<file path="src/rtl/second_player.sv">
// second_player: right-hand fighter position/health tracker with jump immunity, hit-stun and sticky knockout
module second_player (
  input  logic       clk,
  input  logic       reset,
  input  logic [2:0] action2,
  input  logic [2:0] action1,
  input  logic [2:0] state1,
  output logic [2:0] state2,
  output logic [1:0] health2,
  output logic       stunned,
  output logic       airborne,
  output logic       ko
);
  localparam logic [2:0] KICK = 3'b000, PUNCH = 3'b001, AWAIT = 3'b010, JUMP = 3'b011;
  typedef enum logic {FIGHT, KNOCKOUT} st_t;
  st_t st, st_n;
  logic [1:0] pos, pos_n, hp_n, air, air_n, stun, stun_n, dmg, i1;
  logic [2:0] r, ea;
  logic clash;
  assign stunned  = stun != 2'd0;
  assign airborne = air != 2'd0;
  assign ko       = st == KNOCKOUT;
  assign state2   = pos == 2'd0 ? 3'b001 : pos == 2'd1 ? 3'b010 : 3'b100;
  always_comb begin
    i1 = state1 == 3'b010 ? 2'd1 : state1 == 3'b001 ? 2'd2 : 2'd0;
    r = {1'b0, i1} + {1'b0, pos};
    dmg = (action1 == KICK && r >= 3'd3 && !airborne) ? 2'd1 :
          (action1 == PUNCH && r == 3'd4) ? 2'd2 : 2'd0;
    hp_n = dmg >= health2 ? 2'd0 : health2 - dmg;
    ea = (stunned || dmg != 2'd0) ? AWAIT : action2;
    // Mirrored kick/punch at full reach knocks us back to index 1 unless we were hit
    clash = r == 3'd4 && action1 == action2 && (action1 == KICK || action1 == PUNCH) && dmg == 2'd0;
    pos_n = clash ? 2'd1 :
            airborne ? pos :
            ea[2:1] == 2'b10 ? (pos == 2'd2 ? 2'd2 : pos + 2'd1) :
            ea[2:1] == 2'b11 ? (pos == 2'd0 ? 2'd0 : pos - 2'd1) : pos;
    air_n = (ea == JUMP && air == 2'd0) ? 2'd2 : air == 2'd0 ? 2'd0 : air - 2'd1;
    stun_n = dmg != 2'd0 ? 2'd2 : stun == 2'd0 ? 2'd0 : stun - 2'd1;
    st_n = (st == KNOCKOUT || hp_n == 2'd0) ? KNOCKOUT : FIGHT;
  end
  always_ff @(posedge clk or posedge reset) begin
    if (reset) begin
      st      <= FIGHT;
      pos     <= 2'd0;
      health2 <= 2'd3;
      air     <= 2'd0;
      stun    <= 2'd0;
    end else if (st == FIGHT) begin
      st      <= st_n;
      pos     <= pos_n;
      health2 <= hp_n;
      air     <= air_n;
      stun    <= stun_n;
    end
  end
endmodule

</file>
<file path="config.mk">
export PLATFORM = ihp-sg13g2
export DESIGN_NAME = second_player
export DESIGN_NICKNAME = d
export VERILOG_FILES = /design/src/rtl/second_player.sv
export SDC_FILE = /design/constraint.sdc
export NUM_CORES = 1
export LEC_CHECK = 0
export BUFFER_PORTS_ARGS = -buffer_cell sg13g2_buf_2
export CAP_MARGIN = 25
export CORE_AREA = 30 30 93 96
export CTS_CLUSTER_SIZE = 7
export DETAILED_ROUTE_END_ITERATION = 8
export DIE_AREA = 0 0 123 126
export PLACE_DENSITY = 0.54
export SLEW_MARGIN = 10
export SYNTH_ARGS = -nofsm -noshare
export SYNTH_HDL_FRONTEND = slang
export SYNTH_SLANG_ARGS = --single-unit
</file>
<file path="constraint.sdc">
create_clock -name clk -period 1.7 [get_ports clk]
set_input_delay 0.085 -clock clk [delete_from_list [all_inputs] [get_ports clk]]
set_output_delay 0.085 -clock clk [all_outputs]
set_load 0.005 [all_outputs]
</file>
==> results of run 1 <==
Yosys cell counts:
library cell  count
a22oi_1           1
nor4_1            4
nand2b_1          4
nand3_1           3
nand4_1           1
a21oi_1           4
nor2_1            7
buf_1             2
dfrbpq_1          9
inv_1             6
o21ai_1           9
nand3b_1          2
a21o_1            2
nor2b_1           7
nand2_1           2
mux2_1            2
nor4_2            2
xor2_1            2
buf_2             1
nor2b_2           1
buf_4             2
nor3_1            3
a221oi_1          3
or2_1             1
and3_1            2
and2_1            5
cells in the final DEF, fill, tap and decap left out:
cell / instances
a21o_1: 2
a21oi_1: 4
a221oi_1: 3
a22oi_1: 1
and2_1: 5
and3_1: 2
buf_1: 4
buf_2: 21
dfrbpq_1: 9
inv_1: 7
mux2_1: 2
nand2_1: 2
nand2b_1: 4
nand3_1: 3
nand3b_1: 2
nand4_1: 1
nor2_1: 7
nor2b_1: 7
nor2b_2: 1
nor3_1: 3
nor4_1: 4
nor4_2: 2
o21ai_1: 9
or2_1: 1
xor2_1: 2
area by class of cell:
| cell class | instances | area, µm² |
|---|---|---|
| clock buffers | 3 | 27.2 |
| clock inverters | 1 | 5.44 |
| fillers | 287 | 2610 |
| inverters | 6 | 32.7 |
| multi-input cells | 67 | 699 |
| flip-flops and latches | 9 | 441 |
| repair buffers | 22 | 192 |
worst max-delay path: stages, from the launching register on:
cell,delay [ns]
dfrbpq_1,0.21
or2_1,0.15
nor4_2,0.18
nor2b_2,0.24
nor3_1,0.10
a221oi_1,0.10
metrics by stage:
step	cell area, µm²	hold WS, ns	std cells
final	1400	0.161	108
after global placement	1360	0.319	104
after detailed placement	1360	0.312	104
after floorplan	1220	0.251	87
after CTS	1400	0.161	108
after global routing	1400	0.152	108
layer usage:
metal / vias to the layer above / GRT usage [%]
Metal5: - / 0
Metal4: 0 / 0
Metal3: 8 / 3.74
Metal2: 290 / 6.39
Metal1: 355 / -
cell families after synthesis:
group           share of synthesized area, %
xor+xnor                                2.37
compound gates                          16.1
flops                                   36.0
buf+inv                                 6.96
simple gates                            35.6
mux                                     2.96
power by group:
part,internal [mW],switching (mW)
registers,0.272,0.000914
logic,0.0149,0.0167
clock network,0.0369,0.0474
total,0.324,0.0651
flip-flops by register name, summed over array words and instances (netlist names):
name / count
air: 2
health2: 2
pos: 2
ko: 1
stun: 2
worst paths after layout:
kind	startpoint	cells after the start	to
max in group asynchronous	reset	3	air[0]
max reg2reg	air[1]	5	health2[0]
min	reset	2	health2[0]
min in group clk	action2[1]	4	pos[0]
min reg2reg	stun[1]	2	stun[1]
max	air[1]	5	health2[0]
==> metrics.cfg, run 1 <==
[setup_path]
crit_type = register to register
worstPathMaxFanout = 7
required_ns = 1.72
endpoint_kind = register
rrSetupSlack_ns = 0.58
start_kind = register
arrival_ns = 1.14

[power_and_ir_drop]
p_total_mw = 0.389
ir_worst_vdd_mv = 2.45
power_leakage_nw = 164
power.density_nw_per_um2 = 278

[global_route]
grt_pass1_wl_mm = 4.11
antenna_found_initial = 0
gr-total-overflow = 0
grt_use_total_pct = 2.45
grt_pass1_vias = 624
grt_max_degree = 9

[clock_network]
clockBufferDepth = 2
cts_tree = done
numCtsBuffers = 3
h-tree-depth = 1
cts_hold_buf = 0
cts_resized = 0
cts_sinks = 9
cts_setup_buffers = 0
insertion_delay_ns = 0.16
clk_pin_slew_ns = 0.06
clockRootBuffer = buf_2

[synth]
synth_top_cell_area_share_pct = 36.0
syn_area_um2 = 1220
ys_warn_count = 1
synthDistinctLibCells = 26
yosysTopAreaCell = dfrbpq_1
ys_seq_area_share_pct = 36.0
synthTopCellsByArea = dfrbpq_1 (36%), o21ai_1 (6.7%), nor2b_1 (5.2%)
syn_area_per_cell_um2 = 14.1
syn_nets = 98
synthesis.instances = 87
yosys_register_bits = 9

[routing]
wirelength_metal2_mm = 1.64
route.metal4.wl_um = 40
vias_per_cell = 6.05
drc = 0
wl_metal3_mm = 1.09
wl_mm = 2.77
post_drt_wl_per_cell_um = 25.7
firstDrtPassIters = 4
ant_nets = 0
topRoutingLayerUsed = Metal4
via_count = 653
drtIter0Drc = 24

[finish]
nets = 120
fin_util_pct = 34.8
area_growth_pct = 14.1
drive_above_1_share_pct = 22.2
diodes = 0

[timing]
slew_headroom_pct = 85.4
final-setup-viol-count = 0
drv_fanout = 0
fin_ws_ns = 0.579
drv_slew = 0
clock-skew-final_ns = 0.00286
timing.setup.tns_ns = 0
post-route-min-period_ns = 1.12
tightest_slew_ns = 0.365
finalHoldViolCount = 0
fmax_ghz = 0.892
rsz0062_at_grt = no
finalCritPeriodShare_pct = 65.9

[floorplanning]
die-area_um2 = 15500
num_io_pins = 19
start_util_pct = 30.5
die_height_um = 126
die_w_um = 123
rows = 17
nWellTaps = 0
core-area_um2 = 4010

[place]
dp_worst_setup_slack_ns = 0.627
hpwlAfterDp_mm = 2.31
gp_congestion = 0.488
port_buffers = 18

[job]
max_cap_violations = 0

[min_path]
hold_class = input pin to asynchronous set/reset pin

[outcome]
status = complete, no violations

Note: power is estimated with default switching activity, not from simulation.
==> inputs of run 2 (changes only) <==
Clock period 1.7 ns to 1.1 ns, I/O delays scaled along.
==> run 2 against run 1 <==
Against the previous run: sequential share of layout area fell by 1.2 points; first-iteration DRC count rose by 21%; hold slack worse by 0.070 ns; clock power grew 59%; sequential power grew 55%; wire length rose by 3.5%; power is 56% higher.
==> metrics.cfg, run 2 (synthesis gave the netlist of run 1 again) <==
[timing]
post-route-min-period_ns = 1.02  ; was 1.12 ns
drv_slew = 0  ; unchanged
slew_headroom_pct = 90.2  ; was 85.4%
finalHoldViolCount = 0  ; unchanged
finalCritPeriodShare_pct = 92.6  ; was 65.9%
final-setup-viol-count = 0  ; unchanged
drv_fanout = 0  ; unchanged
fmax_ghz = 0.982  ; was 0.892 GHz
hold_ws_ns = 0.0917  ; was 0.161 ns
clock-skew-final_ns = 0.0159  ; was 0.00286 ns
fin_ws_ns = 0.0819  ; was 0.579 ns
tightest_slew_ns = 0.244  ; was 0.365 ns
rsz0062_at_grt = no  ; unchanged
timing.setup.tns_ns = 0  ; unchanged

[floorplanning]
num_io_pins = 19  ; unchanged
die-area_um2 = 15500  ; unchanged
start_util_pct = 30.5  ; unchanged
rows = 17  ; unchanged
core-area_um2 = 4010  ; unchanged
nWellTaps = 0  ; unchanged
die_w_um = 123  ; unchanged
die_height_um = 126  ; unchanged

[routing]
wl_mm = 2.87  ; was 2.77 mm
post_drt_wl_per_cell_um = 24.7  ; was 25.7 µm
firstDrtPassIters = 4  ; unchanged
vias_per_cell = 6.00  ; was 6.05
drtIter0Drc = 29  ; was 24
via_count = 696  ; was 653
drc = 0  ; unchanged
ant_nets = 0  ; unchanged

[place]
dp_worst_setup_slack_ns = 0.0752  ; was 0.627 ns
gp_congestion = 0.487  ; was 0.488
port_buffers = 18  ; unchanged
hpwlAfterDp_mm = 2.38  ; was 2.31 mm

[min_path]
hold_class = input pin to asynchronous set/reset pin  ; unchanged

[finish]
final_cell_mix = buf_2 (21), buf_1 (12), o21ai_1 (9), dfrbpq_1 (8)  ; was buf_2 (21), o21ai_1 (9), dfrbpq_1 (9)
area_growth_pct = 19.1  ; was 14.1%
final_common_cell = buf_2  ; unchanged
nets = 128  ; was 120
drive_above_1_share_pct = 22.4  ; was 22.2%
diodes = 0  ; unchanged

[setup_path]
required_ns = 1.13  ; was 1.72 ns
endpoint_kind = register  ; unchanged
max_stage_delay_ns = 0.26  ; was 0.24 ns
cp_cell_sequence = nand3b_1, o21ai_1, and2_2, nor4_1, a221oi_1  ; was or2_1, nor4_2, nor2b_2, nor3_1, a221oi_1
start_kind = register  ; unchanged
arrival_ns = 1.05  ; was 1.14 ns
crit_type = register to register  ; unchanged
crit_family = simple AND/OR/NAND/NOR gates  ; unchanged
critPathBufInv = 0  ; unchanged
crit_slowest_cell = dfrbpq_1  ; was nor2b_2
worstPathMaxFanout = 8  ; was 7

[clock_network]
h-tree-depth = 1  ; unchanged
cts_sinks = 9  ; unchanged
cts_tree = done  ; unchanged
clockBufferDepth = 2  ; unchanged
numCtsBuffers = 3  ; unchanged
cts_hold_buf = 0  ; unchanged
insertion_delay_ns = 0.17  ; was 0.16 ns
clk_pin_slew_ns = 0.07  ; was 0.06 ns
clockRootBuffer = buf_2  ; unchanged

[power_and_ir_drop]
power_leakage_nw = 160  ; was 164 nW
power.density_nw_per_um2 = 415  ; was 278 nW/µm²
p_total_mw = 0.605  ; was 0.389 mW
ir_worst_vdd_mv = 4.04  ; was 2.45 mV

[global_route]
grt_use_total_pct = 2.54  ; was 2.45%
grt_max_degree = 9  ; unchanged
grt_pass1_wl_mm = 4.43  ; was 4.11 mm
grt_pass1_vias = 718  ; was 624
antenna_found_initial = 0  ; unchanged
gr-total-overflow = 0  ; unchanged

[job]
max_cap_violations = 0  ; unchanged

[outcome]
status = complete, no violations  ; unchanged

==> run 2: changes by cell type in the layout (fill, tap and decap cells not counted), sizes merged <==
| cell | delta |
|---|---|
| buf | +8 |
==> run 2: per-stage QoR <==
| stage | cells | util (%) | area, µm² |
|---|---|---|---|
| after CTS | 113 | 35.7 | 1430 |
| after global routing | 116 | 36.4 | 1460 |
| after global placement | 109 | 34.9 | 1400 |
| after detailed placement | 109 | 34.9 | 1400 |
| final | 116 | 36.4 | 1460 |
| after floorplan | 87 | - | 1220 |
==> run 2: timing repair <==
action | CTS | global route
setup buffers | 0 | 3
hold endpoints to repair | 0 | 0
gates resized for setup | 0 | 2
setup endpoints to repair | 0 | 5
==> run 2: path summary, 6_finish.rpt <==
| kind | startpoint | to | slack, ns | cells past startpoint |
|---|---|---|---|---|
| setup / recovery | pos[0] | health2[0] | 0.08 | 5 |
| hold / removal | reset | health2[1] | 0.09 | 2 |
| setup reg to reg | pos[0] | health2[0] | 0.08 | 5 |
| hold reg to reg | health2[1] | health2[1] | 0.34 | 2 |
| max in group asynchronous | reset | stun[0] | 0.68 | 3 |
| min in group clk | action1[1] | pos[0] | 0.18 | 4 |
==> run 2: where the power goes <==
group / total, mW / switching [mW] / internal, mW
logic: 0.0498 / 0.0262 / 0.0235
clock network: 0.134 / 0.0763 / 0.0571
registers: 0.422 / 0.00180 / 0.420
==> run 2: metal layers <==
| metal | vias up | share of wire [%] | wire length [µm] | GRT usage, % |
|---|---|---|---|---|
| Metal4 | 0 | 3.7 | 106 | 0 |
| Metal1 | 370 | - | - | - |
| Metal5 | - | 0 | 0 | 0 |
| Metal2 | 310 | 59 | 1700 | 7.05 |
| Metal3 | 16 | 37 | 1060 | 3.58 |
==> run 2: cell type report <==
class	instances	area, µm²
multi-input cells	67	700
fillers	285	2550
repair buffers	30	250
clock inverters	1	5.44
inverters	6	32.7
flip-flops and latches	9	443
clock buffers	3	27.2
==> inputs of run 3 (changes only) <==
Clock period 1.1 ns to 1.15 ns, I/O delays scaled along.
==> run 3 against run 2 <==
Against the previous run: global-route usage fell by 0.052 points; clock power fell by 7%; highest routed layer unchanged; non-clock buffer count fell by 5; final area fell by 2.7%; largest power group unchanged; core utilization fell by 1.0 points; cell count fell by 4.3%; clock-buffer cell count did not move.
==> metrics.cfg, run 3 (synthesis gave the netlist of run 1 again) <==
[outcome]
status = complete, no violations  ; unchanged

[setup_path]
worstPathMaxFanout = 8  ; unchanged
max_stage_delay_ns = 0.22  ; was 0.26 ns
critPathBufInv = 0  ; unchanged
rr_worst_depth = 5  ; unchanged
rrSetupSlack_ns = 0.12  ; was 0.08 ns
arrival_ns = 1.05  ; about the same
required_ns = 1.17  ; was 1.13 ns
crit_slowest_cell = and2_1  ; was dfrbpq_1
crit_family = simple AND/OR/NAND/NOR gates  ; unchanged
crit_type = register to register  ; unchanged
start_kind = register  ; unchanged
rr_endpoint = health2[0]  ; unchanged
r2r_start = pos[1]  ; was pos[0]
endpoint_kind = register  ; unchanged
cp_cell_sequence = nand2b_1, nor4_2, and2_1, nor4_1, a221oi_1  ; was nand3b_1, o21ai_1, and2_2, nor4_1, a221oi_1

[routing]
post_drt_wl_per_cell_um = 24.6  ; was 24.7 µm
wirelength_metal2_mm = 1.62  ; was 1.70 mm
route.metal4.wl_um = 4  ; was 106 µm
drtIter0Drc = 24  ; was 29
wl_metal3_mm = 1.11  ; was 1.06 mm
drc = 0  ; unchanged
firstDrtPassIters = 4  ; unchanged
via_count = 662  ; was 696
vias_per_cell = 5.96  ; was 6.00
ant_nets = 0  ; unchanged
wl_mm = 2.73  ; was 2.87 mm

[floorplanning]
rows = 17  ; unchanged
die-area_um2 = 15500  ; unchanged
nWellTaps = 0  ; unchanged
core-area_um2 = 4010  ; unchanged
die_height_um = 126  ; unchanged
num_io_pins = 19  ; unchanged
die_w_um = 123  ; unchanged
start_util_pct = 30.5  ; unchanged

[min_path]
whs_path_depth = 4
hold_start = action1[2]
hold_class = input pin to register  ; was input pin to asynchronous set/reset pin
min_to = pos[0]

[timing]
rsz0062_at_grt = no  ; unchanged
finalHoldViolCount = 0  ; unchanged
finalCritPeriodShare_pct = 90.0  ; was 92.6%
clock-skew-final_ns = 0.00132  ; was 0.0159 ns
hold_ws_ns = 0.170  ; was 0.0917 ns
fmax_ghz = 0.966  ; was 0.982 GHz
timing.setup.tns_ns = 0  ; unchanged
drv_fanout = 0  ; unchanged
slew_headroom_pct = 90.6  ; was 90.2%
final-setup-viol-count = 0  ; unchanged
tightest_slew_ns = 0.235  ; was 0.244 ns
drv_slew = 0  ; unchanged
post-route-min-period_ns = 1.03  ; was 1.02 ns

[place]
hpwlAfterDp_mm = 2.31  ; was 2.38 mm
gp_congestion = 0.489  ; was 0.487
port_buffers = 18  ; unchanged
dpl.cell_count = 107  ; was 109

[power_and_ir_drop]
ir_worst_vdd_mv = 4.82  ; was 4.04 mV
power_leakage_nw = 163  ; was 160 nW
power.density_nw_per_um2 = 405  ; was 415 nW/µm²

[finish]
final_common_cell = buf_2  ; unchanged
nets = 123  ; was 128
drive_above_1_share_pct = 21.6  ; was 22.4%
diodes = 0  ; unchanged
fin_cells = 111  ; was 116
final_cell_mix = buf_2 (21), o21ai_1 (9), dfrbpq_1 (9)  ; was buf_2 (21), buf_1 (12), o21ai_1 (9), dfrbpq_1 (8)
area_growth_pct = 15.9  ; was 19.1%
fillers = 281  ; was 285

[global_route]
gr-total-overflow = 0  ; unchanged
grt_pass1_vias = 700  ; was 718
antenna_found_initial = 0  ; unchanged
grt_use_total_pct = 2.49  ; was 2.54%
grt_pass1_wl_mm = 4.23  ; was 4.43 mm
grt_max_degree = 9  ; unchanged

[clock_network]
cts_sinks = 9  ; unchanged
insertion_delay_ns = 0.16  ; was 0.17 ns
numCtsBuffers = 3  ; unchanged
cts_resized = 0  ; unchanged
clk_pin_slew_ns = 0.06  ; was 0.07 ns
cts_setup_buffers = 0  ; unchanged
h-tree-depth = 1  ; unchanged
cts_hold_buf = 0  ; unchanged
clockRootBuffer = buf_2  ; unchanged
clockBufferDepth = 2  ; unchanged
cts_tree = done  ; unchanged

[job]
max_cap_violations = 0  ; unchanged

[run 3: worst max path at each step]
| stage | depth (start not counted) | startpoint | to | slack, ns |
|---|---|---|---|---|
| floorplan | 5 | air[1] | air[1] | 0.21 |
| global placement | 5 | pos[0] | stun[0] | 0.14 |
| detailed placement | 5 | pos[0] | health2[0] | 0.12 |
| CTS | 5 | pos[0] | health2[0] | 0.09 |
| global route | 5 | pos[0] | pos[0] | 0.01 |
| finish | 5 | pos[1] | health2[0] | 0.12 |
[run 3: per-layer routing]
metal	global-route usage, %	share of wire (%)
Metal2	6.39	59
Metal3	3.89	41
Metal4	0	0.15
Metal5	0	0
[run 3: cell type report]
cell class	instances	area (µm²)	share of cell area, %
multi-input cells	67	699	49.2
clock buffers	3	27.2	1.92
inverters	6	32.7	2.30
clock inverters	1	5.44	0.384
repair buffers	25	214	15.1
flip-flops and latches	9	441	31.1
[run 3: report_power, final]
group,switching [mW],internal [mW]
logic,0.0246,0.0224
clock network,0.0698,0.0545
registers,0.00143,0.402
[run 3: worst min-delay path, stage by stage]
cell,delay [ns]
buf_2,0.07
nor3_1,0.05
nand3_1,0.06
a221oi_1,0.07
[run 3: stage by stage]
step / setup slack, ns / power, mW / instance area, µm² / util (%)
detailed placement: 0.119 / 0.457 / 1390 / 34.6
floorplan: 0.207 / 0.432 / 1220 / -
CTS: 0.0947 / 0.581 / 1420 / 35.4
finish: 0.115 / 0.575 / 1420 / 35.4
global placement: 0.139 / 0.457 / 1390 / 34.6
global route: 0.00982 / 0.598 / 1420 / 35.4
